**src/rtl/pipe_decode_sb.sv**
```systemverilog
// Decode-stage register file with per-register outstanding-write scoreboard,
// writeback forwarding and optional HI/LO pair.
`default_nettype none

module pipe_decode_sb #(
  parameter int DATA_W  = 32,
  parameter int ADDR_W  = 5,
  parameter int CNT_W   = 2,
  parameter int BYPASS  = 1,
  parameter int HILO_EN = 1
) (
  input  logic              clock,
  input  logic              reset,
  input  logic [ADDR_W-1:0] rs_addr,
  input  logic [ADDR_W-1:0] rt_addr,
  input  logic              rs_used,
  input  logic              rt_used,
  output logic [DATA_W-1:0] read_data_1,
  output logic [DATA_W-1:0] read_data_2,
  input  logic              issue_valid,
  input  logic [ADDR_W-1:0] issue_dst,
  input  logic              wb_en,
  input  logic [ADDR_W-1:0] wb_addr,
  input  logic [DATA_W-1:0] wb_data,
  input  logic              wb_retire,
  input  logic              hilo_wr,
  input  logic [DATA_W-1:0] hi_in,
  input  logic [DATA_W-1:0] lo_in,
  output logic [DATA_W-1:0] hi_out,
  output logic [DATA_W-1:0] lo_out,
  output logic              stall,
  output logic              issue_err
);

  localparam int              NREG     = 2 ** ADDR_W;
  localparam logic [CNT_W-1:0] PEND_MAX = '1;
  localparam logic [CNT_W-1:0] PEND_ONE = CNT_W'(1);

  logic [NREG-1:0][DATA_W-1:0] regs_q;
  logic [NREG-1:0][CNT_W-1:0]  pend_q, pend_d;
  logic                        err_q, err_d;

  logic wb_ok, retire_ok, issue_ok, same_reg, issue_full;
  logic rs_byp, rt_byp, rs_haz, rt_haz;

  assign wb_ok     = wb_en && (wb_addr != '0);
  assign retire_ok = wb_ok && wb_retire;
  assign issue_ok  = issue_valid && (issue_dst != '0);
  assign same_reg  = issue_ok && retire_ok && (issue_dst == wb_addr);
  // A same-cycle retire to a saturated destination makes room, so it is not full.
  assign issue_full = issue_valid && (pend_q[issue_dst] == PEND_MAX) &&
                      !(retire_ok && (wb_addr == issue_dst));

  assign rs_byp = (BYPASS != 0) && wb_ok && (wb_addr == rs_addr);
  assign rt_byp = (BYPASS != 0) && wb_ok && (wb_addr == rt_addr);

  always_comb begin
    read_data_1 = '0;
    read_data_2 = '0;
    if (rs_addr != '0) read_data_1 = rs_byp ? wb_data : regs_q[rs_addr];
    if (rt_addr != '0) read_data_2 = rt_byp ? wb_data : regs_q[rt_addr];
  end

  assign rs_haz = rs_used && (pend_q[rs_addr] != '0) && !(rs_byp && wb_retire);
  assign rt_haz = rt_used && (pend_q[rt_addr] != '0) && !(rt_byp && wb_retire);
  assign stall  = reset && (rs_haz || rt_haz || issue_full);

  always_comb begin
    pend_d = pend_q;
    if (issue_ok && !same_reg && (pend_q[issue_dst] != PEND_MAX))
      pend_d[issue_dst] = pend_q[issue_dst] + PEND_ONE;
    if (retire_ok && !same_reg && (pend_q[wb_addr] != '0))
      pend_d[wb_addr] = pend_q[wb_addr] - PEND_ONE;
    pend_d[0] = '0;
    err_d = err_q || (issue_ok && issue_full);
  end

  always_ff @(posedge clock or negedge reset) begin
    if (!reset) begin
      regs_q <= '0;
      pend_q <= '0;
      err_q  <= 1'b0;
    end else begin
      if (wb_ok) regs_q[wb_addr] <= wb_data;
      pend_q <= pend_d;
      err_q  <= err_d;
    end
  end

  assign issue_err = err_q;

  generate
    if (HILO_EN != 0) begin : g_hilo
      logic [DATA_W-1:0] hi_q, lo_q;

      always_ff @(posedge clock or negedge reset) begin
        if (!reset) begin
          hi_q <= '0;
          lo_q <= '0;
        end else if (hilo_wr) begin
          hi_q <= hi_in;
          lo_q <= lo_in;
        end
      end

      assign hi_out = ((BYPASS != 0) && hilo_wr && reset) ? hi_in : hi_q;
      assign lo_out = ((BYPASS != 0) && hilo_wr && reset) ? lo_in : lo_q;
    end else begin : g_no_hilo
      assign hi_out = '0;
      assign lo_out = '0;
    end
  endgenerate

endmodule

`default_nettype wire

```
**config.mk**
```make
export PLATFORM = asap7
export DESIGN_NAME = pipe_decode_sb
export DESIGN_NICKNAME = d
export VERILOG_FILES = /design/src/rtl/pipe_decode_sb.sv
export SDC_FILE = /design/constraint.sdc
export NUM_CORES = 2
export LEC_CHECK = 0
export ABC_CLOCK_PERIOD_IN_PS = 370
export BUFFER_PORTS_ARGS = -buffer_cell BUFx4_ASAP7_75t_R
export CAP_MARGIN = 20
export CORE_UTILIZATION = 57
export CORNER = TC
export DETAILED_ROUTE_END_ITERATION = 8
export PLACE_DENSITY = 0.79
export SETUP_SLACK_MARGIN = 10.0
export SLEW_MARGIN = 20
export SYNTH_ARGS = -nofsm -noshare
export SYNTH_HDL_FRONTEND = slang
export SYNTH_SLANG_ARGS = --single-unit
export TNS_END_PERCENT = 50
```
**constraint.sdc**
```tcl
# times in ps, capacitances in fF
create_clock -name clock -period 370 [get_ports clock]
set_input_delay 18.5 -clock clock [delete_from_list [all_inputs] [get_ports clock]]
set_output_delay 18.5 -clock clock [all_outputs]
set_load 1 [all_outputs]
```
**asap7_excerpts/config.mk**
```make
# Excerpt of asap7/config.mk
# A value set with ?= is a default, which the design's own settings replace.
export DONT_USE_CELLS          = *x1p*_ASAP7* *xp*_ASAP7*
export DONT_USE_CELLS          += SDF* ICG*
export IO_PLACER_H             ?= M4
export IO_PLACER_V             ?= M5
export PLACE_DENSITY ?= 0.60
export MIN_ROUTING_LAYER       ?= M2
export MIN_CLK_ROUTING_LAYER   ?= M4
export MAX_ROUTING_LAYER       ?= M7
```
**asap7_excerpts/tech.lef**
```lef
# Excerpt of asap7/lef/asap7_tech_1x_201209.lef
LAYER M2
  TYPE ROUTING ;
  DIRECTION HORIZONTAL ;
  WIDTH 0.018 ;
  PITCH 0.045 0.036 ;
END M2
LAYER M3
  TYPE ROUTING ;
  DIRECTION VERTICAL ;
  PITCH 0.036 ;
  WIDTH 0.018 ;
END M3
LAYER M4
  TYPE ROUTING ;
  DIRECTION HORIZONTAL ;
  PITCH 0.048 ;
  WIDTH 0.024 ;
END M4
LAYER M5
  TYPE ROUTING ;
  DIRECTION VERTICAL ;
  PITCH 0.048 ;
  WIDTH 0.024 ;
END M5
LAYER M6
  TYPE ROUTING ;
  DIRECTION HORIZONTAL ;
  PITCH 0.064 ;
  WIDTH 0.032 ;
END M6
LAYER M7
  TYPE ROUTING ;
  DIRECTION VERTICAL ;
  PITCH 0.064 ;
  WIDTH 0.032 ;
  TYPE ROUTING ;
  DIRECTION VERTICAL ;
END M7
# Excerpt of asap7/lef/asap7sc7p5t_28_R_1x_220121a.lef
SITE asap7sc7p5t
  CLASS CORE ;
  SIZE 0.054 BY 0.270 ;
END asap7sc7p5t
```
**asap7_excerpts/setRC.tcl**
```tcl
# Excerpt of asap7/setRC.tcl
# kohm/um and fF/um, for estimates until the routed wires are extracted.
set_layer_rc -layer M2 -resistance 4.62311E-02 -capacitance 1.84542E-01
set_layer_rc -layer M3 -resistance 3.63251E-02 -capacitance 1.53955E-01
set_layer_rc -layer M4 -resistance 2.03083E-02 -capacitance 1.89434E-01
set_layer_rc -layer M5 -resistance 1.93005E-02 -capacitance 1.71593E-01
set_layer_rc -layer M6 -resistance 1.18619E-02 -capacitance 1.76146E-01
set_layer_rc -layer M7 -resistance 1.25311E-02 -capacitance 1.47030E-01
set_wire_rc -signal -resistance 3.23151E-02 -capacitance 1.73323E-01
set_wire_rc -clock -resistance 5.13971E-02 -capacitance 1.44549E-01
```
**asap7_excerpts/cells.lib**
```liberty
/* Excerpt of the cell library that the flow read, with its values unchanged. It holds, for a
   selection of cell families, the type with the most total area after synthesis. Some cells of the
   worst setup path after layout are included. Some of that path's arcs have their delay table, in
   full. Units and nominal conditions, the same in each file, are given once. Other cells,
   attributes and tables are omitted. */
/* asap7/lib/NLDM/asap7sc7p5t_AO_RVT_TT_nldm_211120.lib.gz */
library (asap7sc7p5t_AO_RVT_TT_nldm_211120) {
  delay_model : table_lookup;
  capacitive_load_unit (1,ff);
  leakage_power_unit : "1pW";
  time_unit : "1ps";
  voltage_unit : "1V";
  nom_temperature : 25;
  nom_voltage : 0.7;
  operating_conditions (PVT_0P7V_25C) {
    process : 1;
    temperature : 25;
    voltage : 0.7;
  }
  cell (AO21x1_ASAP7_75t_R) {
    area : 0.08748;
    leakage_power () {
      value : 121.333;
    }
    pin (Y) {
      direction : output;
      function : "(A1 * A2) + (B)";
      max_capacitance : 46.08;
    }
    pin (A1) {
      direction : input;
      capacitance : 0.556025;
    }
    pin (A2) {
      direction : input;
      capacitance : 0.57002;
    }
    pin (B) {
      direction : input;
      capacitance : 0.570737;
    }
  }
}
/* asap7/lib/NLDM/asap7sc7p5t_INVBUF_RVT_TT_nldm_220122.lib.gz */
library (asap7sc7p5t_INVBUF_RVT_TT_nldm_211120) {
  lu_table_template (delay_template_7x7_x1) {
    variable_1 : input_net_transition;
    variable_2 : total_output_net_capacitance;
  }
  cell (BUFx2_ASAP7_75t_R) {
    area : 0.0729;
    leakage_power () {
      value : 136.426;
    }
    pin (Y) {
      direction : output;
      function : "A";
      max_capacitance : 92.16;
    }
    pin (A) {
      direction : input;
      capacitance : 0.534279;
    }
  }
  cell (BUFx3_ASAP7_75t_R) {
    area : 0.08748;
    pin (Y) {
      direction : output;
      function : "A";
      max_capacitance : 92.16;
      timing () {
        related_pin : "A";
        timing_sense : positive_unate;
        timing_type : combinational;
        cell_fall (delay_template_7x7_x1) {
          index_1 ("5, 10, 20, 40, 80, 160, 320");
          index_2 ("1.44, 2.88, 5.76, 11.52, 23.04, 46.08, 92.16");
          values ( \
            "16.6395, 18.8667, 22.6254, 29.2754, 41.9648, 67.0208, 116.975", \
            "18.3329, 20.5664, 24.3236, 30.9962, 43.6936, 68.7655, 118.733", \
            "22.0225, 24.2364, 27.9728, 34.4761, 47.1618, 72.2073, 122.171", \
            "28.2286, 30.5576, 34.4179, 41.1153, 53.6814, 78.6843, 128.637", \
            "36.802, 39.3076, 43.3931, 50.3196, 63.009, 88.0221, 137.98", \
            "48.5232, 51.374, 55.7983, 62.9923, 75.8811, 100.929, 150.946", \
            "64.3952, 67.6884, 72.6856, 80.5673, 93.6845, 118.575, 168.232" \
          );
        }
      }
    }
    pin (A) {
      direction : input;
      capacitance : 0.62959;
    }
  }
}
/* asap7/lib/NLDM/asap7sc7p5t_OA_RVT_TT_nldm_211120.lib.gz */
library (asap7sc7p5t_OA_RVT_TT_nldm_211120) {
  cell (OA211x2_ASAP7_75t_R) {
    area : 0.11664;
    leakage_power () {
      value : 158.446;
    }
    pin (Y) {
      direction : output;
      function : "(A1 * B * C) + (A2 * B * C)";
      max_capacitance : 92.16;
    }
    pin (A1) {
      direction : input;
      capacitance : 0.488092;
    }
    pin (A2) {
      direction : input;
      capacitance : 0.516908;
    }
    pin (B) {
      direction : input;
      capacitance : 0.393812;
    }
    pin (C) {
      direction : input;
      capacitance : 0.404454;
    }
  }
}
/* asap7/lib/NLDM/asap7sc7p5t_SEQ_RVT_TT_nldm_220123.lib */
library (asap7sc7p5t_SEQ_RVT_TT_nldm_220123) {
  cell (DFFASRHQNx1_ASAP7_75t_R) {
    area : 0.37908;
    leakage_power () {
      value : 288.555;
    }
    pin (QN) {
      direction : output;
      function : "IQN";
      max_capacitance : 46.08;
    }
    pin (CLK) {
      direction : input;
      capacitance : 0.462899;
    }
    pin (D) {
      direction : input;
      capacitance : 0.561679;
    }
    pin (RESETN) {
      direction : input;
      capacitance : 0.73979;
    }
    pin (SETN) {
      direction : input;
      capacitance : 1.07945;
    }
    ff (IQN,IQNN) {
      clear : "!SETN";
      clocked_on : "CLK";
      next_state : "!D";
      preset : "!RESETN";
    }
  }
}
/* asap7/lib/NLDM/asap7sc7p5t_SIMPLE_RVT_TT_nldm_211120.lib.gz */
library (asap7sc7p5t_SIMPLE_RVT_TT_nldm_211120) {
  lu_table_template (delay_template_7x7_x1) {
    variable_1 : input_net_transition;
    variable_2 : total_output_net_capacitance;
  }
  cell (AND2x4_ASAP7_75t_R) {
    area : 0.1458;
    pin (Y) {
      direction : output;
      function : "(A * B)";
      max_capacitance : 184.32;
      timing () {
        related_pin : "A";
        timing_sense : positive_unate;
        timing_type : combinational;
        cell_fall (delay_template_7x7_x1) {
          index_1 ("5, 10, 20, 40, 80, 160, 320");
          index_2 ("2.88, 5.76, 11.52, 23.04, 46.08, 92.16, 184.32");
          values ( \
            "19.2919, 22.3736, 27.6542, 37.3684, 56.2823, 93.8755, 168.938", \
            "21.0385, 24.1266, 29.4089, 39.1253, 58.0468, 95.6436, 170.705", \
            "24.7494, 27.8549, 33.1097, 42.8362, 61.7515, 99.3478, 174.413", \
            "31.4456, 34.5488, 39.899, 49.642, 68.5522, 106.17, 181.228", \
            "40.9609, 44.3947, 49.9435, 59.8441, 78.7816, 116.308, 191.364", \
            "54.641, 58.378, 64.2611, 74.2872, 93.2623, 130.94, 205.854", \
            "73.4681, 77.7705, 84.2527, 94.7185, 113.777, 151.309, 226.454" \
          );
        }
      }
    }
    pin (A) {
      direction : input;
      capacitance : 1.02282;
    }
    pin (B) {
      direction : input;
      capacitance : 0.986417;
    }
  }
  cell (NOR2x1_ASAP7_75t_R) {
    area : 0.08748;
    leakage_power () {
      value : 82.0628;
    }
    pin (Y) {
      direction : output;
      function : "(!A * !B)";
      max_capacitance : 46.08;
    }
    pin (A) {
      direction : input;
      capacitance : 1.00136;
    }
    pin (B) {
      direction : input;
      capacitance : 1.01718;
    }
  }
  cell (OR3x1_ASAP7_75t_R) {
    area : 0.08748;
    pin (Y) {
      direction : output;
      function : "(A) + (B) + (C)";
      max_capacitance : 46.08;
      timing () {
        related_pin : "B";
        timing_sense : positive_unate;
        timing_type : combinational;
        cell_fall (delay_template_7x7_x1) {
          index_1 ("5, 10, 20, 40, 80, 160, 320");
          index_2 ("0.72, 1.44, 2.88, 5.76, 11.52, 23.04, 46.08");
          values ( \
            "27.4302, 31.0292, 36.947, 47.2419, 66.3424, 103.807, 178.462", \
            "28.5706, 32.1562, 38.094, 48.3869, 67.5059, 104.964, 179.622", \
            "30.9661, 34.5532, 40.4876, 50.7821, 69.9154, 107.366, 182.025", \
            "35.4464, 39.0772, 45.0603, 55.3883, 74.5117, 111.955, 186.613", \
            "42.1911, 46.0072, 52.2006, 62.8343, 82.1971, 119.682, 194.327", \
            "52.2049, 56.285, 62.7755, 73.5906, 93.0974, 131.046, 205.641", \
            "67.7803, 72.1708, 79.2073, 90.3937, 110.074, 147.822, 223.104" \
          );
        }
      }
    }
    pin (A) {
      direction : input;
      capacitance : 0.591509;
    }
    pin (B) {
      direction : input;
      capacitance : 0.553062;
    }
    pin (C) {
      direction : input;
      capacitance : 0.553348;
    }
  }
}
```
Word-level counts from Yosys, hierarchy flattened
Index checks and enable logic that the tools add are counted.
W data, S select, Z words.
{"block": "word_totals", "reg_bits": 1151, "input_bits": 124, "out_inout_bits": 130, "word_cells": 148}
{"block": "classes", "n_addsub": 2, "n_lt_le_gt_ge": 6, "eq_ne": 6, "mux": 29, "reduce_logical": 39}
{"operator": "$bwmux W1024", "count": 1}
{"operator": "$bmux W32 S5", "count": 2}
{"operator": "$mux W32", "count": 9}
{"operator": "$demux W32 S5", "count": 1}
{"operator": "$bwmux W64", "count": 2}
{"operator": "$mux W64", "count": 2}
{"operator": "$bmux W2 S5", "count": 4}
{"operator": "$logic_and A1 B1 Y1", "count": 25}
{"operator": "$lt A5 B6 Y1 const B", "count": 4}
{"operator": "$demux W2 S5", "count": 2}
{"operator": "$eq A5 B5 Y1", "count": 4}
{"operator": "$reduce_bool A5 Y1", "count": 4}
{"operator": "$mux W2", "count": 6}
{"operator": "$ge A5 B1 Y1 const B", "count": 2}
{"operator": "$reduce_bool A2 Y1", "count": 3}
{"operator": "$logic_not A1 Y1", "count": 4}
{"operator": "$logic_or A1 B1 Y1", "count": 3}
{"operator": "$add A2 B1 Y2 const B", "count": 1}
{"operator": "$eq A2 B2 Y1 const B", "count": 1}
{"operator": "$ne A2 B2 Y1 const B", "count": 1}
{"operator": "$sub A2 B1 Y2 const B", "count": 1}

Logic depth before layout (Yosys ltp)
{"block": "logic_depth", "ltp_word": 11, "mapped_depth": 12}

Least setup slack after synthesis
OpenSTA, ideal clock, no wires.
{"block": "synth_timing", "path_kind": "reg-to-reg", "startpoint": "register pend_q[28] (netlist name)", "endpoint": "register pend_q[39] (netlist name)", "setup_time_ps": 27.9, "t_arrival_ps": 356.6, "slack_ps": -14.5, "stages_incl_launch_ff": 11, "n_path_buf": 2, "path_cell_list": "DFFASRHQNx1 > AND2x2 > AO21x1 > OR2x2 > OA211x2 > OR5x1 > BUFx3 > AOI21x1 > BUFx2 > AOI221x1 > AOI221x1"}
{"block": "synth_via", "elab_chain_len": 7, "elab_cells_between_ends": 14, "cone_classes": "add/sub (2); eq/ne (1); mux (8); reduce/logical (3)"}
{"item": "start, declared", "line_no": "40", "source": "logic [NREG-1:0][CNT_W-1:0] pend_q, pend_d;"}
{"item": "start signal, assigned", "line_no": "85", "source": "pend_q <= pend_d;"}
{"item": "$bmux W2 S5", "line_no": "70, 71"}
{"item": "$mux W2 (implied by the code)", "line_no": "70, 71"}
{"item": "$add A2 B1 Y2 or $ne A2 B2 Y1 (tied branches)", "line_no": "71, 70"}
{"item": "$bwmux W64 or $logic_and A1 B1 Y1 (tied branches)", "line_no": "71, 70"}
{"item": "$mux W64", "line_no": "70", "source": "if (issue_ok && !same_reg && (pend_q[issue_dst] != PEND_MAX))"}
{"item": "$bwmux W64", "line_no": "73", "source": "pend_d[wb_addr] = pend_q[wb_addr] - PEND_ONE;"}
{"item": "$mux W64 *", "line_no": "72", "source": "if (retire_ok && !same_reg && (pend_q[wb_addr] != '0))"}
Mark *: on every way between the ends. The rest lies on a longest branch, timed or not. The select of a mux whose other input is x is not followed.
A chain may end at the register's enable or synchronous reset.

Worst setup path after layout
{"block": "layout_timing", "startpoint": "register pend_q[28] (netlist name)", "endpoint": "output stall"}
{"block": "layout_via", "elab_chain_len": 8, "elab_cells_between_ends": 18, "cone_classes": "eq/ne (1); mux (6); reduce/logical (11)"}
{"item": "$bmux W2 S5, on equally long branches", "line_no": "64, 65"}
{"item": "$mux W2, on equally long branches", "line_no": "64, 65"}
{"item": "$reduce_bool A2 Y1, on equally long branches", "line_no": "64, 65"}
{"item": "$logic_and A1 B1 Y1, on equally long branches (2 in a row)", "line_no": "64, 65"}
{"item": "$logic_or A1 B1 Y1", "line_no": "66", "source": "assign stall = reset && (rs_haz || rt_haz || issue_full);"}
{"item": "$logic_or A1 B1 Y1 *", "line_no": "66"}
{"item": "$logic_and A1 B1 Y1 *", "line_no": "66"}
{"item": "end, declared", "line_no": "31", "source": "output logic stall,"}
Marked as above.

Cells and area after synthesis, for the excerpt's cell types
{"cell_type": "DFFASRHQNx1", "count": 1119, "area_um2": 424.191}
{"cell_type": "AO21x1", "count": 1590, "area_um2": 139.093}
{"cell_type": "NOR2x1", "count": 1137, "area_um2": 99.465}
{"cell_type": "OA211x2", "count": 578, "area_um2": 67.418}
{"cell_type": "BUFx2", "count": 807, "area_um2": 58.830}
{"cell_type": "OR3x1", "count": 265, "area_um2": 23.182}
{"cell_type": "BUFx3", "count": 17, "area_um2": 1.487}
{"cell_type": "AND2x4", "count": 1, "area_um2": 0.146}
{"cell_type": "other types (37)", "count": 2438, "area_um2": 234.169}
{"cell_type": "total", "count": 7952, "area_um2": 1047.981}

Slew, load and delay along the final worst setup path
Extracted parasitics: loads include the wires, and delays are computed at the effective capacitance, not at the whole load.
{"block": "layout_path_start", "path_kind": "reg-to-output", "launch_clock_arrival_ps": 105.5}
{"cell_type": "DFFASRHQNx1", "arc": "CLK -> QN", "edge_in_out": "rise -> rise", "wire_delay_in_ps": 0.0, "in_slew_ps": 19.4, "fanout": 2, "output_load_fF": 1.39, "cell_delay_ps": 61.0}
{"cell_type": "BUFx3", "arc": "A -> Y", "edge_in_out": "rise -> rise", "wire_delay_in_ps": 0.1, "in_slew_ps": 25.7, "fanout": 3, "output_load_fF": 3.18, "cell_delay_ps": 24.6}
{"cell_type": "NAND2x1", "arc": "A -> Y", "edge_in_out": "rise -> fall", "wire_delay_in_ps": 0.3, "in_slew_ps": 14.1, "fanout": 1, "output_load_fF": 0.43, "cell_delay_ps": 8.6}
{"cell_type": "OA211x2", "arc": "B -> Y", "edge_in_out": "fall -> fall", "wire_delay_in_ps": 0.0, "in_slew_ps": 8.0, "fanout": 2, "output_load_fF": 1.57, "cell_delay_ps": 36.5}
{"cell_type": "OR3x1", "arc": "B -> Y", "edge_in_out": "fall -> fall", "wire_delay_in_ps": 0.1, "in_slew_ps": 15.8, "fanout": 1, "output_load_fF": 1.21, "cell_delay_ps": 32.3}
{"cell_type": "AND4x1", "arc": "C -> Y", "edge_in_out": "fall -> fall", "wire_delay_in_ps": 0.2, "in_slew_ps": 15.4, "fanout": 2, "output_load_fF": 2.21, "cell_delay_ps": 24.4}
{"cell_type": "AND3x4", "arc": "B -> Y", "edge_in_out": "fall -> fall", "wire_delay_in_ps": 0.4, "in_slew_ps": 19.0, "fanout": 5, "output_load_fF": 4.33, "cell_delay_ps": 32.2}
{"cell_type": "BUFx3", "arc": "A -> Y", "edge_in_out": "fall -> fall", "wire_delay_in_ps": 0.2, "in_slew_ps": 14.8, "fanout": 4, "output_load_fF": 3.76, "cell_delay_ps": 23.3}
{"cell_type": "AND2x4", "arc": "A -> Y", "edge_in_out": "fall -> fall", "wire_delay_in_ps": 0.4, "in_slew_ps": 13.7, "fanout": 2, "output_load_fF": 1.30, "cell_delay_ps": 20.7}
{"cell_type": "AO32x1", "arc": "B1 -> Y", "edge_in_out": "fall -> fall", "wire_delay_in_ps": 0.1, "in_slew_ps": 7.1, "fanout": 1, "output_load_fF": 0.71, "cell_delay_ps": 28.7}
{"cell_type": "OA21x2", "arc": "A2 -> Y", "edge_in_out": "fall -> fall", "wire_delay_in_ps": 0.1, "in_slew_ps": 11.6, "fanout": 1, "output_load_fF": 1.22, "cell_delay_ps": 25.1}
{"cell_type": "BUFx6f", "arc": "A -> Y", "edge_in_out": "fall -> fall", "wire_delay_in_ps": 0.0, "in_slew_ps": 10.4, "fanout": 1, "output_load_fF": 1.20, "cell_delay_ps": 16.5}
{"block": "layout_path_end", "t_arrival_ps": 441.4, "required_ps": 351.5, "slack_ps": -89.9}

==> impl_summary.txt <==
----------------------------------------------------
[Outcome]
  Result of the run ... finished, violations left
  Violations in the final reports ... negative setup slack

[Floorplanning]
  Starting Density ... 57.4%
  I/O pin count ... 254
  Vertical die dimension ... 44.9 um
  Area enclosed by the die boundary ... 2010 um2
  Placement row count ... 158
  Area of the core ... 1830 um2
  Die extent in x ... 44.9 um

[Clocking]
  Total clock sinks ... 1,119
  H-tree lvl count ... 2
  Clock input transition at the sequential cells of the worst setup and hold paths ... 19 ps
  TritonCTS clock tree ... done
  Number of CTS-inserted buffers ... 61
  Maximum number of buffers from clock root to sink ... 3
  Clock root buffer ... BUFx16f
  Clock latency on the worst-skew pair ... 106 ps

[Critical path]
  CP startpoint kind ... register
  Element type at the critical path end ... output pin
  Critical path data required time ... 352 ps
  Classification of the worst setup path ... reg -> out
  Setup slack, reg-to-reg ... -45 ps
  Crit Reg-Reg Endpoint ... pend_q[19]
  Critical path arrival ... 441 ps
  CP max FO ... 5
  Reg-to-Reg Start ... pend_q[60]
  Worst r2r path cells ... 12

[STA]
  Final Max Tran Viols ... 0
  Time the final worst path needs with I/O delays and setup ... 460 ps
  Final Worst Setup Slack ... -89.9 ps
  Worst clock skew on the final layout ... 7.32 ps
  RSZ-0062 raised after global routing ... true
  Final clock period utilization by the worst path ... 124%
  Rel. slew slack ... 22.6%
  Least-Margin Pin Slew ... 248 ps
  Maximum clock frequency ... 2.17 GHz
  Finish-stage setup viols ... 127
  Count of final hold-check violations ... 0

[Detailed routing]
  Residual DRC count ... 0
  Vias per std cell ... 8.90
  Per-cell routed wire length ... 3.38 um
  WL final ... 34,800 um
  Via total after detailed routing ... 91,400
  1st-iter DRT viols ... 3,475
  Post-detailed-route count of antenna-violating nets ... 0
  Pre-antenna DRT Iters ... 7

[Synthesis]
  Library cell occupying the most area in the post-synthesis netlist ... DFFASRHQNx1
  Number of synthesized register bits ... 1,119
  Instance count of the mapped netlist ... 7,952
  Count of warnings emitted by yosys ... 1
  Fraction of registers with async set/reset ... 100%
  Sequential-to-total area share from yosys stat ... 40.5%
  Count of distinct cell types in the synthesized netlist ... 45
  Total standard cell area after synthesis ... 1050 um2
  Post-synthesis area per instance ... 0.132 um2
  Area share of the largest cell type after synthesis ... 40.5%
  Top cells by area in the synthesized netlist ... DFFASRHQNx1 (40%), AO21x1 (13%), NOR2x1 (9.5%), OA211x2 (6.4%), BUFx2 (5.6%)
  Post-synth top flop ... DFFASRHQNx1

[Flow run]
  Count of maximum capacitance violations ... 0

[Cells and area]
  Count of filler cells inserted in the layout ... 8,653
  Number of nets in the finished design ... 9,947
  Area added between synthesis and finish ... 18.1%
  Share of layout cells above drive strength 1 ... 31.0%
  Number of antenna cells inserted ... 0

[GRT]
  Largest net degree at the start of global routing ... 150
  Total Routing Usage GR ... 19.9%
  Global Route M2 Usage ... 43.7%
  M3 layer usage reported by global route ... 40.9%
  Busiest layer in global routing ... M2
  M4 capacity usage during global routing ... 7.63%
  Number of global-route vias before repair ... 78,400
  GR Overflow Total ... 0
  First-pass GRT wire length ... 49,200 um

[Worst hold path]
  Endpoint of the worst hold-timing path ... g_hilo.lo_q[10]
  Worst Hold Launch ... lo_in[10]
  Worst min-delay path class ... in -> reg
  Min-Delay Path Depth ... 6

[Place]
  HPWL after DPL ... 21,700 um
  RD Place Congestion ... 0.646
  Number of buffers inserted by port buffering ... 253
  DP Worst Slack ... -31.1 ps

[Power]
  Pleak ... 886 nW
  Max rail drop VDD ... 8.48 mV
  Final total power ... 13.4 mW
  Cell area power density ... 10,800 nW/um2

----------------------------------------------------
## per-stage QoR
| step | hold WS (ps) | cells | area, um2 | TNS (ps) | utilization [%] |
|---|---|---|---|---|---|
| floorplan | -2.66 | 9070 | 1100 | -18.9 | - |
| global placement | 20.8 | 9557 | 1150 | -1217 | 63.1 |
| detailed placement | 22.8 | 9557 | 1150 | -1331 | 63.1 |
| global route | 8.54 | 10300 | 1240 | -5316 | 67.7 |
| CTS | 0.442 | 10200 | 1230 | -4432 | 67.4 |
| finish | 16.7 | 10300 | 1240 | -4424 | 67.7 |
## state kept, by name, summed over array words and instances, names as in the netlist
| signal | flops |
|---|---|
| g_hilo.hi_q | 32 |
| g_hilo.lo_q | 32 |
| issue_err | 1 |
| pend_q | 62 |
| regs_q | 992 |
## cell families (layout without fill, tap and decap cells)
| kind of cell | after synthesis | after routing | share of synthesized area, % |
|---|---|---|---|
| buffers and inverters | 1302 | 2106 | 7.85 |
| AND/OR/NAND/NOR | 2586 | 2586 | 21.7 |
| XOR/XNOR | 19 | 20 | 0.291 |
| other | 1 | 1119 | 0.00417 |
| AO/OA/AOI/OAI | 2925 | 2925 | 29.7 |
| flip-flops | 1119 | 1119 | 40.5 |
## worst max path at each step
stage	slack, ps	cells after the start	endpoint	from
3_3_place_gp	-30	10	read_data_1[27]	wb_addr[1]
2_1_floorplan	-3	10	pend_q[8]	pend_q[45]
6_report	-90	11	stall	pend_q[28]
3_5_place_dp	-31	10	read_data_1[27]	wb_addr[1]
4_1_cts	-105	10	stall	pend_q[3]
5_1_grt	-99	10	stall	pend_q[3]
## worst max-delay path: stages (launching register included)
cell and delay, ps:
DFFASRHQNx1 61, BUFx3 25, NAND2x1 9, OA211x2 36, OR3x1 32, AND4x1 24, AND3x4 32, BUFx3 23
AND2x4 21, AO32x1 29, OA21x2 25, BUFx6f 17
## where the power goes
group / internal (mW) / leakage (nW) / switching [mW]
logic: 2.69 / 629 / 2.09
clock network: 1.83 / 51.6 / 1.40
registers: 4.44 / 206 / 0.902
total: 8.97 / 886 / 4.39
## metal layers
metal	up-vias	part of all wire, %	wire (um)
M1	30200	-	-
M2	48900	26	8870
M3	11100	49	16900
M4	1197	21	7270
M5	39	4.7	1640
M6	2	0.083	29
M7	-	0.014	5
## cells in the final DEF, fill, tap and decap left out, drive strengths merged, types with 19 or more instances in the layout
cell type / n
AOI221: 45
TIEHI: 1119
AO21: 1590
XNOR2: 19
AOI21: 25
OR2: 29
OA211: 578
AND3: 178
AOI211: 34
NAND2: 538
AO32: 68
AND2: 397
BUF: 1606
OR3: 265
NOR2: 1137
OA22: 36
OAI22: 21
DFFASRHQN: 1119
INV: 494
AO221: 81
OA21: 177
OAI21: 106
OA222: 126
## timing repair
| action | CTS | global route |
|---|---|---|
| hold buffers | 396 | 0 |
| endpoints found under the hold margin | 1585 | 0 |
| setup endpoints to repair | 127 | 127 |
| pin swaps | 209 | 95 |
| setup buffers | 150 | 49 |
| cloned | 0 | 3 |
| gates resized for setup | 116 | 15 |
## cells in the mapped netlist, types with 17 or more instances
cell,number
AND2x2,396
AND3x1,177
AO21x1,1590
AO221x1,79
AO32x1,68
AOI211x1,34
AOI21x1,25
AOI221x1,45
BUFx2,807
BUFx3,17
DFFASRHQNx1,1119
INVx1,465
NAND2x1,537
NOR2x1,1137
OA211x2,578
OA21x2,177
OA222x2,126
OA22x2,36
OAI21x1,106
OAI22x1,21
OR2x2,29
OR3x1,265
XNOR2x2,18
## layout make-up
class,instances,area (um2),area share (%)
clock inverter,33,4.55,0.368
inverter,467,20.8,1.68
tap,396,11.5,0.933
sequential,1119,424,34.3
multi-input combinational,5531,543,43.9
timing repair buffer,1524,155,12.5
clock buffer,82,29.5,2.39
tie,1119,48.9,3.95
Note: power is estimated with default switching activity, not from simulation.
